$ cat src/rtl/hazard_flow_ctrl.sv
// ============================================================================
// hazard_flow_ctrl : pipeline stall/flush controller for the 5-stage core.
// Rev 1.0
// ============================================================================
`default_nettype none

module hazard_flow_ctrl #(
  parameter int REG_W = 5,
  parameter int CNT_W = 32
) (
  input  logic             CLK,
  input  logic             nRST,
  input  logic             ihit,
  input  logic             dhit,
  input  logic             exmem_dREN,
  input  logic             exmem_dWEN,
  input  logic             idex_dREN,
  input  logic [REG_W-1:0] idex_rt,
  input  logic [REG_W-1:0] ifid_rs,
  input  logic [REG_W-1:0] ifid_rt,
  input  logic             ctrl_redirect,
  input  logic             memwb_halt,
  output logic             pc_en,
  output logic             ifid_en,
  output logic             idex_en,
  output logic             exmem_en,
  output logic             memwb_en,
  output logic             ifid_flush,
  output logic             idex_flush,
  output logic             exmem_flush,
  output logic             memwb_flush,
  output logic             halted,
  output logic [CNT_W-1:0] stall_cycles
);

  typedef enum logic [1:0] {
    S_RUN   = 2'd0,
    S_DWAIT = 2'd1,
    S_HALT  = 2'd2
  } state_t;

  state_t           state_q, state_d;
  logic             pend_flush_q, pend_flush_d;
  logic [CNT_W-1:0] stall_cycles_q, stall_cycles_d;

  logic dmiss;
  logic lu;

  assign dmiss = (exmem_dREN | exmem_dWEN) & ~dhit;
  assign lu    = idex_dREN & (idex_rt != '0) &
                 ((idex_rt == ifid_rs) | (idex_rt == ifid_rt));

  always_comb begin
    state_d      = state_q;
    pend_flush_d = pend_flush_q;
    pc_en        = 1'b0;
    ifid_en      = 1'b0;
    idex_en      = 1'b0;
    exmem_en     = 1'b0;
    memwb_en     = 1'b0;
    ifid_flush   = 1'b0;
    idex_flush   = 1'b0;
    exmem_flush  = 1'b0;
    memwb_flush  = 1'b0;

    if (state_q != S_HALT) begin
      if (memwb_halt) begin
        state_d = S_HALT;
      end else if (dmiss) begin
        // A redirect seen while frozen is remembered and replayed on release.
        state_d = S_DWAIT;
        if (ctrl_redirect) pend_flush_d = 1'b1;
      end else begin
        state_d  = S_RUN;
        pc_en    = 1'b1;
        ifid_en  = 1'b1;
        idex_en  = 1'b1;
        exmem_en = 1'b1;
        memwb_en = 1'b1;
        if (ctrl_redirect | pend_flush_q) begin
          ifid_flush   = 1'b1;
          idex_flush   = 1'b1;
          pend_flush_d = 1'b0;
        end else if (lu) begin
          pc_en      = 1'b0;
          ifid_en    = 1'b0;
          idex_flush = 1'b1;
        end else if (!ihit) begin
          pc_en      = 1'b0;
          ifid_flush = 1'b1;
        end
      end
    end

    if (!nRST) begin
      pc_en    = 1'b0;
      ifid_en  = 1'b0;
      idex_en  = 1'b0;
      exmem_en = 1'b0;
      memwb_en = 1'b0;
      ifid_flush  = 1'b0;
      idex_flush  = 1'b0;
      exmem_flush = 1'b0;
      memwb_flush = 1'b0;
    end

    stall_cycles_d = stall_cycles_q;
    if (!pc_en && (state_q != S_HALT) && (stall_cycles_q != {CNT_W{1'b1}}))
      stall_cycles_d = stall_cycles_q + 1'b1;
  end

  always_ff @(posedge CLK or negedge nRST) begin
    if (!nRST) begin
      state_q        <= S_RUN;
      pend_flush_q   <= 1'b0;
      stall_cycles_q <= '0;
    end else begin
      state_q        <= state_d;
      pend_flush_q   <= pend_flush_d;
      stall_cycles_q <= stall_cycles_d;
    end
  end

  assign halted       = (state_q == S_HALT);
  assign stall_cycles = stall_cycles_q;

endmodule

`default_nettype wire

$ cat config.mk
export PLATFORM = ihp-sg13g2
export DESIGN_NAME = hazard_flow_ctrl
export DESIGN_NICKNAME = d
export VERILOG_FILES = /design/src/rtl/hazard_flow_ctrl.sv
export SDC_FILE = /design/constraint.sdc
export NUM_CORES = 1
export LEC_CHECK = 0
export BUFFER_PORTS_ARGS = -buffer_cell sg13g2_buf_2
export CAP_MARGIN = 25
export CORE_ASPECT_RATIO = 1.2
export CORE_MARGIN = 20
export CORE_UTILIZATION = 25
export DETAILED_ROUTE_END_ITERATION = 16
export SYNTH_ARGS = -nofsm -noshare
export SYNTH_HDL_FRONTEND = slang
export SYNTH_SLANG_ARGS = --single-unit
$ cat constraint.sdc
create_clock -name CLK -period 1.45 [get_ports CLK]
set_input_delay 0.435 -clock CLK [delete_from_list [all_inputs] [get_ports CLK]]
set_output_delay 0.435 -clock CLK [all_outputs]
set_load 0.01 [all_outputs]
$ cat ihp-sg13g2_excerpts/config.mk
# Excerpt of ihp-sg13g2/config.mk
# A value set with ?= is a default, which the design's own settings replace.
export DONT_USE_CELLS += \
sg13g2_lgcp_1 \
sg13g2_sighold \
sg13g2_slgcp_1 \
sg13g2_dfrbp_2
export CORE_MARGIN ?= 17.5
export PLACE_DENSITY ?= 0.65
export MIN_ROUTING_LAYER    ?= Metal2
export MAX_ROUTING_LAYER    ?= Metal5
$ cat ihp-sg13g2_excerpts/tech.lef
# Excerpt of ihp-sg13g2/lef/sg13g2_tech.lef
LAYER Metal1
  TYPE ROUTING ;
  DIRECTION HORIZONTAL ;
  PITCH 0.42 ;
  WIDTH 0.16 ;
END Metal1
LAYER Metal2
  TYPE ROUTING ;
  DIRECTION VERTICAL ;
  PITCH 0.48 ;
  WIDTH 0.20 ;
END Metal2
LAYER Metal3
  TYPE ROUTING ;
  DIRECTION HORIZONTAL ;
  PITCH 0.42 ;
  WIDTH 0.20 ;
END Metal3
LAYER Metal4
  TYPE ROUTING ;
  DIRECTION VERTICAL ;
  PITCH 0.48 ;
  WIDTH 0.20 ;
END Metal4
LAYER Metal5
  TYPE ROUTING ;
  DIRECTION HORIZONTAL ;
  PITCH 0.42 ;
  WIDTH 0.20 ;
END Metal5
# Excerpt of ihp-sg13g2/lef/sg13g2_stdcell.lef
SITE CoreSite
  CLASS CORE ;
  SIZE 0.48 BY 3.78 ;
END CoreSite
$ cat ihp-sg13g2_excerpts/setRC.tcl
# Excerpt of ihp-sg13g2/setRC.tcl
# Resistance in kohm and capacitance in pF, per um of wire. Final timing uses extracted values instead.
set_layer_rc -layer Metal2 -resistance 2.53519E-03 -capacitance 1.69121E-04
set_layer_rc -layer Metal3 -resistance 1.54329E-03 -capacitance 1.82832E-04
set_layer_rc -layer Metal4 -resistance 6.31424E-04 -capacitance 1.66454E-04
set_layer_rc -layer Metal5 -resistance 6.84051E-04 -capacitance 8.57431E-05
set_wire_rc -signal -resistance 2.07259E-03 -capacitance 1.73072E-04
set_wire_rc -clock -resistance 2.48603E-03 -capacitance 1.44812E-04
$ cat ihp-sg13g2_excerpts/cells.lib
/* Excerpt of the cell library that the flow read, with its values unchanged. Cells: for some kinds
   of gate, the type with the most instances after synthesis of run 1. It also covers part of the
   worst setup path after synthesis of run 1. Some of that path's arcs have their delay table, with
   only the index points near the path's slews and loads. Further tables are examples, with their
   first few index points only. Other cells, attributes and tables are omitted. */
/* ihp-sg13g2/lib/sg13g2_stdcell_typ_1p20V_25C.lib */
library (sg13g2_stdcell_typ_1p20V_25C) {
  delay_model : table_lookup;
  capacitive_load_unit (1,pf);
  leakage_power_unit : "1pW";
  time_unit : "1ns";
  voltage_unit : "1V";
  input_threshold_pct_fall : 50;
  input_threshold_pct_rise : 50;
  nom_temperature : 25;
  nom_voltage : 1.2;
  output_threshold_pct_fall : 50;
  output_threshold_pct_rise : 50;
  slew_lower_threshold_pct_fall : 20;
  slew_lower_threshold_pct_rise : 20;
  slew_upper_threshold_pct_fall : 80;
  slew_upper_threshold_pct_rise : 80;
  operating_conditions (sg13g2_stdcell_typ_1p20V_25C) {
    process : 1;
    temperature : 25;
    voltage : 1.2;
  }
  power_lut_template (POWER_7x7ds1) {
    variable_1 : input_transition_time;
    variable_2 : total_output_net_capacitance;
  }
  lu_table_template (TIMING_DELAY_7x7ds1) {
    variable_1 : input_net_transition;
    variable_2 : total_output_net_capacitance;
  }
  power_lut_template (passive_POWER_7x1ds1) {
    variable_1 : input_transition_time;
  }
  cell (sg13g2_a21oi_1) {
    area : 9.072;
    pin (Y) {
      direction : "output";
      function : "!((A1*A2)+B1)";
      timing () {
        related_pin : "A2";
        timing_sense : negative_unate;
        timing_type : combinational;
        cell_rise (TIMING_DELAY_7x7ds1) {
          index_1 ("0.0186, 0.0966");
          index_2 ("0.001, 0.0234");
          values ( \
            "0.0549455, 0.186451", \
            "0.0831245, 0.219637" \
          );
        }
      }
    }
    pin (A1) {
      direction : "input";
      capacitance : 0.00301392;
    }
    pin (A2) {
      direction : "input";
      capacitance : 0.00304949;
    }
    pin (B1) {
      direction : "input";
      capacitance : 0.00287829;
    }
  }
  cell (sg13g2_dfrbpq_1) {
    area : 48.9888;
    cell_leakage_power : 510.516;
    pin (Q) {
      direction : "output";
      function : "IQ";
    }
    pin (CLK) {
      direction : "input";
      capacitance : 0.00276968;
      internal_power () {
        rise_power (passive_POWER_7x1ds1) {
          index_1 ("0.0186, 0.0966");
          values ( \
            "0.0110468, 0.0106605" \
          );
        }
      }
    }
    pin (D) {
      direction : "input";
      capacitance : 0.00141962;
    }
    pin (RESET_B) {
      direction : "input";
      capacitance : 0.00508666;
    }
    ff (IQ,IQN) {
      clear : "RESET_B'";
      clocked_on : "CLK";
      next_state : "D";
    }
  }
  cell (sg13g2_nand4_1) {
    area : 10.8864;
    cell_leakage_power : 91.5718;
    pin (Y) {
      direction : "output";
      function : "!(A*B*C*D)";
    }
    pin (A) {
      direction : "input";
      capacitance : 0.00287103;
    }
    pin (B) {
      direction : "input";
      capacitance : 0.00301034;
    }
    pin (C) {
      direction : "input";
      capacitance : 0.00302907;
    }
    pin (D) {
      direction : "input";
      capacitance : 0.00299934;
    }
  }
  cell (sg13g2_nor2b_1) {
    area : 9.072;
    pin (Y) {
      direction : "output";
      function : "!(A+!B_N)";
      timing () {
        related_pin : "B_N";
        timing_sense : positive_unate;
        timing_type : combinational;
        cell_rise (TIMING_DELAY_7x7ds1) {
          index_1 ("0.0186, 0.0966, 0.174, 0.3294");
          index_2 ("0.001, 0.0234");
          values ( \
            "0.0718906, 0.203199", \
            "0.105429, 0.236985", \
            "0.126989, 0.258726", \
            "0.15766, 0.290193" \
          );
        }
        cell_fall (TIMING_DELAY_7x7ds1) {
          index_1 ("0.0186, 0.0966, 0.174");
          index_2 ("0.001, 0.0234");
          values ( \
            "0.0589287, 0.112919", \
            "0.0923238, 0.147495", \
            "0.113054, 0.169206" \
          );
        }
      }
    }
    pin (A) {
      direction : "input";
      capacitance : 0.00292348;
    }
    pin (B_N) {
      direction : "input";
      capacitance : 0.00226593;
    }
  }
  cell (sg13g2_nor4_1) {
    area : 10.8864;
    pin (Y) {
      direction : "output";
      function : "!(A+B+C+D)";
      timing () {
        related_pin : "A";
        timing_sense : negative_unate;
        timing_type : combinational;
        cell_rise (TIMING_DELAY_7x7ds1) {
          index_1 ("0.0186, 0.0966, 0.174");
          index_2 ("0.001, 0.0234");
          values ( \
            "0.11587, 0.382602", \
            "0.141161, 0.408673", \
            "0.158012, 0.427982" \
          );
        }
      }
    }
    pin (A) {
      direction : "input";
      capacitance : 0.00298675;
    }
    pin (B) {
      direction : "input";
      capacitance : 0.003003;
    }
    pin (C) {
      direction : "input";
      capacitance : 0.00297233;
    }
    pin (D) {
      direction : "input";
      capacitance : 0.00283259;
    }
  }
  cell (sg13g2_xnor2_1) {
    area : 14.5152;
    cell_leakage_power : 194.767;
    pin (Y) {
      direction : "output";
      function : "!(A^B)";
      internal_power () {
        related_pin : "B";
        rise_power (POWER_7x7ds1) {
          index_1 ("0.0186, 0.0966, 0.174");
          index_2 ("0.001, 0.0234");
          values ( \
            "0.00795466, 0.0079216", \
            "0.00761747, 0.00777512", \
            "0.00762305, 0.00778906" \
          );
        }
      }
    }
    pin (A) {
      direction : "input";
      capacitance : 0.00562179;
    }
    pin (B) {
      direction : "input";
      capacitance : 0.00508831;
    }
  }
}
# --- The excerpt's cells in the synthesized netlist of run 1 ---
synth_cell_usage:
  columns: ["cell", "n", "area_um2"]
  rows:
  - ["dfrbpq_1", 35, 1714.6]
  - ["xnor2_1", 27, 391.9]
  - ["nand4_1", 19, 206.8]
  - ["a21oi_1", 7, 63.5]
  - ["nor2b_1", 5, 45.4]
  - ["nor4_1", 1, 10.9]
  - ["other types (23)", 103, 996.0]
  - ["total", 197, 3429.1]

# --- Slew, load and delay along the worst setup path after synthesis of run 1 ---
# No wires, ideal clock.
synth_path_start:
  path_kind: "input port to output port"
  input_arrival_ns: 0.4350
synth_path_arcs:
  columns: ["cell", "arc", "edge_in_out", "in_slew_ns", "output_load_pF", "arc_delay_ns", "out_arrival_ns"]
  rows:
  - ["nor4_1", "A to Y", "fall to rise", 0.0000, 0.0031, 0.1348, 0.5698]
  - ["a21oi_1", "A2 to Y", "rise to fall", 0.1144, 0.0108, 0.1231, 0.6929]
  - ["nor2b_1", "B_N to Y", "fall to fall", 0.0894, 0.0058, 0.1011, 0.7940]
  - ["a21oi_1", "A2 to Y", "fall to rise", 0.0495, 0.0148, 0.1486, 0.9426]
  - ["nor2b_1", "B_N to Y", "rise to rise", 0.1519, 0.0100, 0.1737, 1.1163]
synth_path_end:
  arrival_ns: 1.1163
  required_ns: 1.0150
  setup_slack_ns: -0.1013

==> results of run 1 <==
path summary, 6_finish.rpt:
check | cells past startpoint | start | slack (ns) | to
setup / recovery | 8 | idex_rt[0] | -0.22 | ifid_flush
hold / removal | 1 | stall_cycles[11] | 0.28 | stall_cycles[11]
setup reg to reg | 8 | stall_cycles[1] | 0.05 | stall_cycles[26]
hold reg to reg | 1 | stall_cycles[11] | 0.28 | stall_cycles[11]
max in group asynchronous | 4 | nRST | 0.39 | stall_cycles[1]
min in group asynchronous | 2 | nRST | 0.53 | stall_cycles[23]
cell usage after synthesis (2+ instances only):
master | instances | area (um2)
dfrbpq_1 | 35 | 1710
xnor2_1 | 27 | 392
nand4_1 | 19 | 207
nand3_1 | 16 | 145
nand2_1 | 11 | 79.8
and2_1 | 10 | 90.7
xor2_1 | 10 | 145
inv_1 | 9 | 49.0
nor2_1 | 9 | 65.3
a21oi_1 | 7 | 63.5
buf_1 | 6 | 43.5
nor2b_1 | 5 | 45.4
nand2b_1 | 4 | 36.3
nor3_1 | 4 | 36.3
and4_2 | 3 | 49.0
o21ai_1 | 3 | 27.2
a22oi_1 | 2 | 21.7
and4_1 | 2 | 29.0
buf_2 | 2 | 18.1
mux2_1 | 2 | 36.3
or2_1 | 2 | 18.1
or3_1 | 2 | 25.4
through the flow:
step,hold WS (ns),instances,power (W),setup TNS [ns],utilization
4_1_cts,0.294,315,0.00202,-2.69,0.346
6_report,0.282,327,0.00203,-1.73,0.368
5_1_grt,0.315,327,0.00210,-4.21,0.368
3_3_place_gp,0.283,296,0.00154,-5.54,0.323
3_5_place_dp,0.283,296,0.00155,-6.42,0.323
2_1_floorplan,0.281,198,0.00144,-0.112,-
cells by family after synthesis:
| group | Yosys count | synth area share |
|---|---|---|
| mux | 2 | 0.0106 |
| buf+inv | 18 | 0.0365 |
| flops | 35 | 0.500 |
| xor+xnor | 37 | 0.157 |
| other cells | 1 | 0.00212 |
| simple gates | 91 | 0.257 |
| compound gates | 13 | 0.0370 |
power by group through the flow:
stage / Combinational (W) / Sequential (W) / Clock, W
2_1_floorplan: 0.0000521 / 0.00139 / 0
3_3_place_gp: 0.000167 / 0.00137 / 0
3_5_place_dp: 0.000171 / 0.00137 / 0
4_1_cts: 0.000183 / 0.00136 / 0.000484
5_1_grt: 0.000221 / 0.00136 / 0.000521
6_report: 0.000200 / 0.00136 / 0.000470
per-layer routing:
| metal | wire length [um] | share of wire |
|---|---|---|
| Metal4 | 54 | 0.0067 |
| Metal3 | 3080 | 0.38 |
| Metal5 | 3 | 0.00037 |
| Metal2 | 4930 | 0.61 |
sequential cells by signal, indices dropped and copies added (netlist names):
name and flops:
pend_flush_q 1, stall_cycles 32, state_q 2
cell type report:
class	instances	share of cell area
flip-flops and latches	35	0.351
multi-input cells	143	0.341
repair buffers	124	0.262
clock buffers	9	0.0267
inverters	9	0.0111
clock inverters	5	0.00557
tie cells	2	0.00297
worst register-to-register path, delay by kind of cell, from the launching register on:
family / cells / stage delay, ns
DFF: 1 / 0.19
AOI/OAI and AO/OA: 1 / 0.12
and+or+nand+nor: 4 / 0.65
xor gates and xnor gates: 1 / 0.10
buffers and inverters: 2 / 0.22
what timing repair did:
action,in CTS,in global routing
pin swaps,27,28
setup buffers,5,15
cloned,0,0
hold endpoints to repair,0,0
endpoints found under the setup margin,7,39
gates resized for setup,16,23
==> impl_results.md, run 1 <==
* Top Usage Layer GRT: Metal2
* ANT nets after route at 0
* Arr. time, crit path at 1.24 ns
* Place WS at -0.272 ns
* Metal4 Use GR at 0
* Horiz. Die Dim at 147 um
* Clock Power Share at 0.232
* Worst EP required at 1.02 ns
* Max-slew violation count at 0
* Die area at 24700 um2
* Switch share at 0.168
* Power Internal at 0.00169 W
* Initial antenna violation count at 0
* Overflow after GRT at 0
* Commonest non-fill, non-tap cell in the layout: buf_2
* Worst-path clk slew at 0.04 ns
* Core Region at 13300 um2
* CTS Buf Count at 9
* LEAKAGE at 552 nW
* Clock Skews at 0.00493 ns
* Die height at 168 um
* Metal2 global-route usage at 0.125
* Seq pwr share at 0.670
* Most frequent cells in the layout: 63 x buf_2, 46 x buf_1, 35 x dfrbpq_1, 27 x xnor2_1, 19 x nand4_1
* Clock Path Buffers at 2
* Vias in the first global route at 1811
* Netlist cell types at 29
* Tapcells at 0
* DRC viols at 0
* CTS Hold Bufs at 0
* Crit path time final at 1.67 ns
* Crit share post-route at 1.15
* Rel. slew slack at 0.908
* Flops & latches, synth at 35
* Tightest Pin Transition at 0.231 ns
* Total GRT Usage at 0.0441
* Initial DRC Count at 68
* H-tree depth at 3
* Starting Density at 0.258
* Class of the worst hold path: flop to flop
* DRT Pass-1 Iters at 4
* Seq/Total Area, Yosys at 0.500
* Post-synth design cell area at 3430 um2
* Final wirelength at 8060 um
* Crit path top cell by count: buf_2
* Worst Path Buf+Inv at 2
* ANT cells at 0
* Critical Path Sink Type: output pin
* First-pass GRT wire length at 12100 um
* RSZ-0062 raised after global routing: yes
* Worst path max stage delay at 0.14 ns
* Clk sinks at 35
* Pins over their fanout limit at 0
* Avg Synthesized Cell Area at 17.4 um2
* Final instance area at 4890 um2
* Crit Path Max Fanout at 3
* Critical Path Source Type: input port
* Number of port buffers at 63
* Layout area overhead at 42.5%
* Power Density at 415 nW/um2
* Final Wtd Congestion at 0.530
* Fill count at 871
* Syn. warnings at 1
* CTS tree: done
* Vias per Instance at 5.39
* Placed Area at 4290 um2
* Final setup fails at 32
* Register Area at 1710 um2
* Crit path kind: input port to output pin
* Multi-input gate area at 1660 um2
* Max-cap check violation count at 0
* Final worst slack at -0.221 ns
* Top delay family on crit path: simple AND/OR/NAND/NOR gates
* Hpwl dp at 6280 um
* Peak supply drop at 0.00452 V
* WL per Instance at 24.7 um
* CP max stage cell: a22oi_1
* Worst skew pair latency at 0.23 ns
* Failing checks: negative setup slack
* Power share of the combinational group at 0.099
* Via count at 1761
* Fin. Hold Viols at 0
* Status: finished with violations
* Largest net degree at the start of global routing at 9
* Layout Nets at 348
* Rows at 33
* FMAX at 598 MHz
* IO Pins at 66
* Metal3 usage in global routing at 0.0598
* Root buf cell: buf_4
* Sw Pwr at 0.000342 W
* Worst-path cell chain: buf_2, xor2_1, nor3_2, a22oi_1, nor2b_2, a21oi_2, and2_1, buf_2
* Post-synthesis cell count at 197
* Share of post-route cells with drive strength above 1 at 0.333
* Top FF cell, synth: dfrbpq_1
Power figures use the tool's default switching activity.
==> inputs of run 2 (changes only) <==
CAP_MARGIN = not set   (was 25)
CORE_ASPECT_RATIO = not set   (was 1.2)
==> run 2 against run 1 <==
Net effect: die area is 0.16% lower; the flow still finishes with violations (negative setup slack); clock power hardly changed; critical path depth is 1 higher.
==> impl_results.md, run 2 (synthesis results as in run 1) <==
* Fill count at 868
* CTS Buf Count at 9
* Worst EP required at 1.02 ns
* Layout Nets at 344
* Max-slew violation count at 0
* Failing checks: negative setup slack
* Commonest non-fill, non-tap cell in the layout: buf_2
* Place WS at -0.238 ns
* Core Region at 13200 um2
* Rel. slew slack at 0.902
* RSZ-0062 raised after global routing: yes
* Most frequent cells in the layout: 61 x buf_2, 44 x buf_1, 35 x dfrbpq_1, 27 x xnor2_1, 19 x nand4_1
* Class of the worst hold path: flop to flop
* Crit share post-route at 1.12
* Total GRT Usage at 0.0454
* Initial antenna violation count at 0
* Share of post-route cells with drive strength above 1 at 0.331
* Worst Path Buf+Inv at 3
* H-tree depth at 3
* LEAKAGE at 547 nW
* IO Pins at 66
* ANT nets after route at 0
* Worst path max stage delay at 0.12 ns
* Fin. Hold Viols at 0
* Die height at 157 um
* Status: finished with violations
* Horiz. Die Dim at 157 um
* Critical Path Source Type: input port
* CP max stage cell: a22oi_1
* Final wirelength at 8080 um
* FMAX at 614 MHz
* Top delay family on crit path: simple AND/OR/NAND/NOR gates
* DRC viols at 0
* Max FFs per register at 32
* Crit path depth at 9
* First-pass GRT wire length at 12300 um
* CTS tree: done
* Rows at 30
* Clock Skews at 0.00528 ns
* Via count at 1776
* Final worst slack at -0.179 ns
* WL per Instance at 25.0 um
* Die area at 24700 um2
* Worst skew pair latency at 0.22 ns
* Vias per Instance at 5.50
* Vias in the first global route at 1844
* Hpwl dp at 6320 um
* Power Density at 414 nW/um2
* Peak supply drop at 0.00319 V
* Layout area overhead at 43.3%
* ANT cells at 0
* Pins over their fanout limit at 0
* Worst-path clk slew at 0.04 ns
* Crit path time final at 1.63 ns
* Root buf cell: buf_4
* Final Wtd Congestion at 0.497
* Worst-path cell chain: buf_16, buf_8, xor2_1, nor2_2, a22oi_1, nor2b_2, a21oi_2, nor2b_2, buf_2
* Clock Path Buffers at 2
* Tightest Pin Transition at 0.246 ns
* R2R cell count at 8
* Tapcells at 0
* Crit Path Max Fanout at 3
* Final setup fails at 23
* Critical Path Sink Type: output pin
* Crit path kind: input port to output pin
* Fin util at 0.371
* Starting Density at 0.259
* Arr. time, crit path at 1.19 ns
* Max-cap check violation count at 0
* DRT Pass-1 Iters at 6
* Initial DRC Count at 83
* Tot Pwr at 0.00203 W
* Number of port buffers at 63
* Crit path top cell by count: nor2b_2
* Hold path depth at 1
* Clk sinks at 35
* Overflow after GRT at 0
* Largest net degree at the start of global routing at 9
## run 2: changes by cell type in the layout (fill, tap and decap cells not counted), moves of 2 or more
cell	before	now
buf_16	1	4
buf_8	14	11
buf_1	46	44
buf_2	63	61
## run 2: worst register-to-register path, stage delays in order (launching register included)
cell	delay [ns]
dfrbpq_1	0.19
nand4_1	0.20
nor3_2	0.15
buf_1	0.12
and2_1	0.12
nand2_1	0.15
buf_2	0.16
nand4_1	0.07
xnor2_1	0.10
## run 2: where the power goes
part | total [W] | switching [W] | internal (W)
clock | 0.000471 | 0.000233 | 0.000237
sequential | 0.00136 | 0.0000113 | 0.00135
combinational | 0.000204 | 0.0000930 | 0.000111
## run 2: through the flow
stage	cell area [um2]	instances	setup TNS (ns)	hold slack [ns]
after CTS	4730	317	-0.682	0.302
after global routing	4910	323	-3.06	0.318
after global placement	4310	296	-5.16	0.283
after floorplan	3450	198	-0.112	0.281
after detailed placement	4310	296	-6.54	0.289
final	4910	323	-1.12	0.286
## run 2: layout make-up
| cell class | count | area, um2 | share of cell area |
|---|---|---|---|
| Inverter | 9 | 54.4 | 0.0111 |
| Clock buffer | 9 | 131 | 0.0266 |
| Tie cell | 2 | 14.5 | 0.00295 |
| Sequential cell | 35 | 1710 | 0.349 |
| Multi-Input combinational cell | 143 | 1660 | 0.338 |
| Clock inverter | 5 | 27.2 | 0.00554 |
| Timing Repair Buffer | 120 | 1310 | 0.267 |
## run 2: path summary, 6_finish.rpt
check,start,endpoint,slack (ns)
min reg2reg,stall_cycles[5],stall_cycles[5],0.29
max,idex_rt[3],pc_en,-0.18
max reg2reg,stall_cycles[18],stall_cycles[7],0.06
min,stall_cycles[5],stall_cycles[5],0.29
max in group asynchronous,nRST,stall_cycles[3],0.38
min in group asynchronous,nRST,state_q[1],0.37
## run 2: routing by layer
metal / up-vias / global-route usage / routed length (um)
Metal2: 784 / 0.125 / 4620
Metal5: - / 0 / 0
Metal3: 30 / 0.0638 / 3270
Metal4: 0 / 0 / 192
Metal1: 962 / - / -
## run 2: repair_timing
action | CTS | global route
pin swaps | 15 | 31
endpoints found under the setup margin | 10 | 39
hold buffers | 0 | 0
setup buffers | 7 | 8
resized for setup | 19 | 21
==> inputs of run 3 (changes only) <==
CORE_UTILIZATION = 47   (was 25)
PLACE_DENSITY = 0.78   (was not set)
==> run 3 against run 2 <==
Net effect: the flow still finishes with violations (negative setup slack); critical endpoint unchanged; die area shrank 36%; largest power group unchanged; hold slack gained 0.0074 ns; count of clock-buffer cells in the layout unchanged; highest routed layer unchanged.
==> impl_results.md, run 3 (synthesis results as in run 1) <==
* Crit path time final at 1.62 ns
* Worst-path cell chain: buf_16, xor2_1, nor3_2, a22oi_1, nor2b_2, a21oi_2, nor2b_2, buf_2
* Clock Skews at 0.00591 ns
* Worst EP required at 1.02 ns
* Fin. Hold Viols at 0
* Crit path kind: input port to output pin
* Critical Path Sink Type: output pin
* Worst-path clk slew at 0.04 ns
* First-pass GRT wire length at 11100 um
* Share of post-route cells with drive strength above 1 at 0.320
* Initial antenna violation count at 0
* Critical Path Source Type: input port
* Vias in the first global route at 1720
* Hold WS at 0.294 ns
* Final setup fails at 13
* Die area at 15700 um2
* Hpwl dp at 5850 um
* Peak supply drop at 0.00499 V
* Class of the worst hold path: flop to flop
* Worst skew pair latency at 0.22 ns
* Clk sinks at 35
* Failing checks: negative setup slack
* Sw Pwr at 0.000334 W
* CTS Buf Count at 9
* Metal2 wire length at 4800 um
* Max-cap check violation count at 0
* Tightest Pin Transition at 0.217 ns
* IO Pins at 66
* Clock Path Buffers at 2
* Horiz. Die Dim at 125 um
* Vias per Instance at 5.60
* Layout area overhead at 42.4%
* Status: finished with violations
* Fill count at 292
* Rel. slew slack at 0.913
* Clock Power Share at 0.229
* H-tree depth at 3
* Wire length on Metal4 at 218 um
* Core Region at 6740 um2
* CTS tree: done
* Initial DRC Count at 72
* Arr. time, crit path at 1.18 ns
* Tot Pwr at 0.00202 W
* Commonest non-fill, non-tap cell in the layout: buf_2
* ANT cells at 0
* Layout Nets at 343
* Worst path max stage delay at 0.14 ns
* Pins over their fanout limit at 0
* Metal3 routed WL at 2850 um
* CTS Hold Bufs at 0
* Power share of the combinational group at 0.099
* Max-slew violation count at 0
* RSZ-0062 raised after global routing: yes
* CP max stage cell: a22oi_1
* Sum Neg Setup Slack at -0.698 ns
* Final wirelength at 7870 um
* Switch share at 0.165
* Power Internal at 0.00169 W
* LEAKAGE at 156 nW
* FMAX at 618 MHz
* Die height at 125 um
* Max FFs per register at 32
* Overflow after GRT at 0
* Final Wtd Congestion at 0.520
* Crit share post-route at 1.12
* Number of port buffers at 63
* Via count at 1802
* WL per Instance at 24.4 um
* Crit path top cell by count: nor2b_2
* Most frequent cells in the layout: 58 x buf_2, 45 x buf_1, 33 x dfrbpq_1, 27 x xnor2_1, 19 x nand4_1
* Power Density at 414 nW/um2
* Starting Density at 0.508
* Rows at 21
* DRC viols at 0
* Largest net degree at the start of global routing at 9
* Crit Path Max Fanout at 3
* Total GRT Usage at 0.0638
* DRT Pass-1 Iters at 4
* Tapcells at 0
* Seq pwr share at 0.672
* ANT nets after route at 0
* Root buf cell: buf_4
* Final worst slack at -0.168 ns
-- run 3: cell types whose count changed in the layout (fill, tap and decap cells not counted), moves of 2 or more --
cell / change
buf_2: -3
nand2_2: -4
dfrbpq_2: +2
nand2_1: +4
dfrbpq_1: -2
-- run 3: final cells by class --
type	count	area (um2)	area share
inverters	9	54.4	0.0111
repair buffers	119	1290	0.263
multi-input cells	143	1650	0.338
clock inverters	5	27.2	0.00557
flip-flops and latches	35	1720	0.352
clock buffers	9	131	0.0268
tie cells	2	14.5	0.00297
-- run 3: path summary, 6_finish.rpt --
check,from,cells after the start,endpoint,slack [ns]
hold / removal,stall_cycles[14],1,stall_cycles[14],0.29
setup reg to reg,stall_cycles[1],7,stall_cycles[20],0.01
max in group asynchronous,nRST,4,stall_cycles[26],0.36
setup / recovery,idex_rt[0],8,pc_en,-0.17
min in group asynchronous,nRST,2,stall_cycles[16],0.56
hold reg to reg,stall_cycles[14],1,stall_cycles[14],0.29
-- run 3: worst max-delay path: cells and delay by family --
kind	cells	cell delay, ns
AO/OA/AOI/OAI	2	0.23
buffers and inverters	2	0.13
AND/OR/NAND/NOR	3	0.25
XOR/XNOR	1	0.13
-- run 3: timing repair --
item                                    4_1_cts  5_1_grt
setup buffers                                 5       11
pin swaps                                    23       24
endpoints found under the setup margin        8       39
resized for setup                            18       19
-- run 3: power by group through the flow --
stage	clock network (W)	logic [W]	registers [W]
3_5_place_dp	0	0.000166	0.00137
5_1_grt	0.000508	0.000216	0.00136
2_1_floorplan	0	0.0000521	0.00139
3_3_place_gp	0	0.000164	0.00137
4_1_cts	0.000473	0.000184	0.00136
6_report	0.000464	0.000200	0.00136
-- run 3: metal layers --
layer	part of all wire	up-vias	global-route usage
Metal4	0.028	0	0
Metal3	0.36	32	0.0861
Metal1	-	952	-
Metal2	0.61	818	0.181
Metal5	0	-	0
-- run 3: metrics by stage --
step	cells	cell area, um2	utilization	setup slack, ns
after floorplan	198	3450	-	-0.0561
after global placement	297	4290	0.636	-0.205
after detailed placement	297	4290	0.636	-0.238
after CTS	316	4620	0.684	-0.166
after global routing	322	4880	0.724	-0.214
final	322	4880	0.724	-0.168
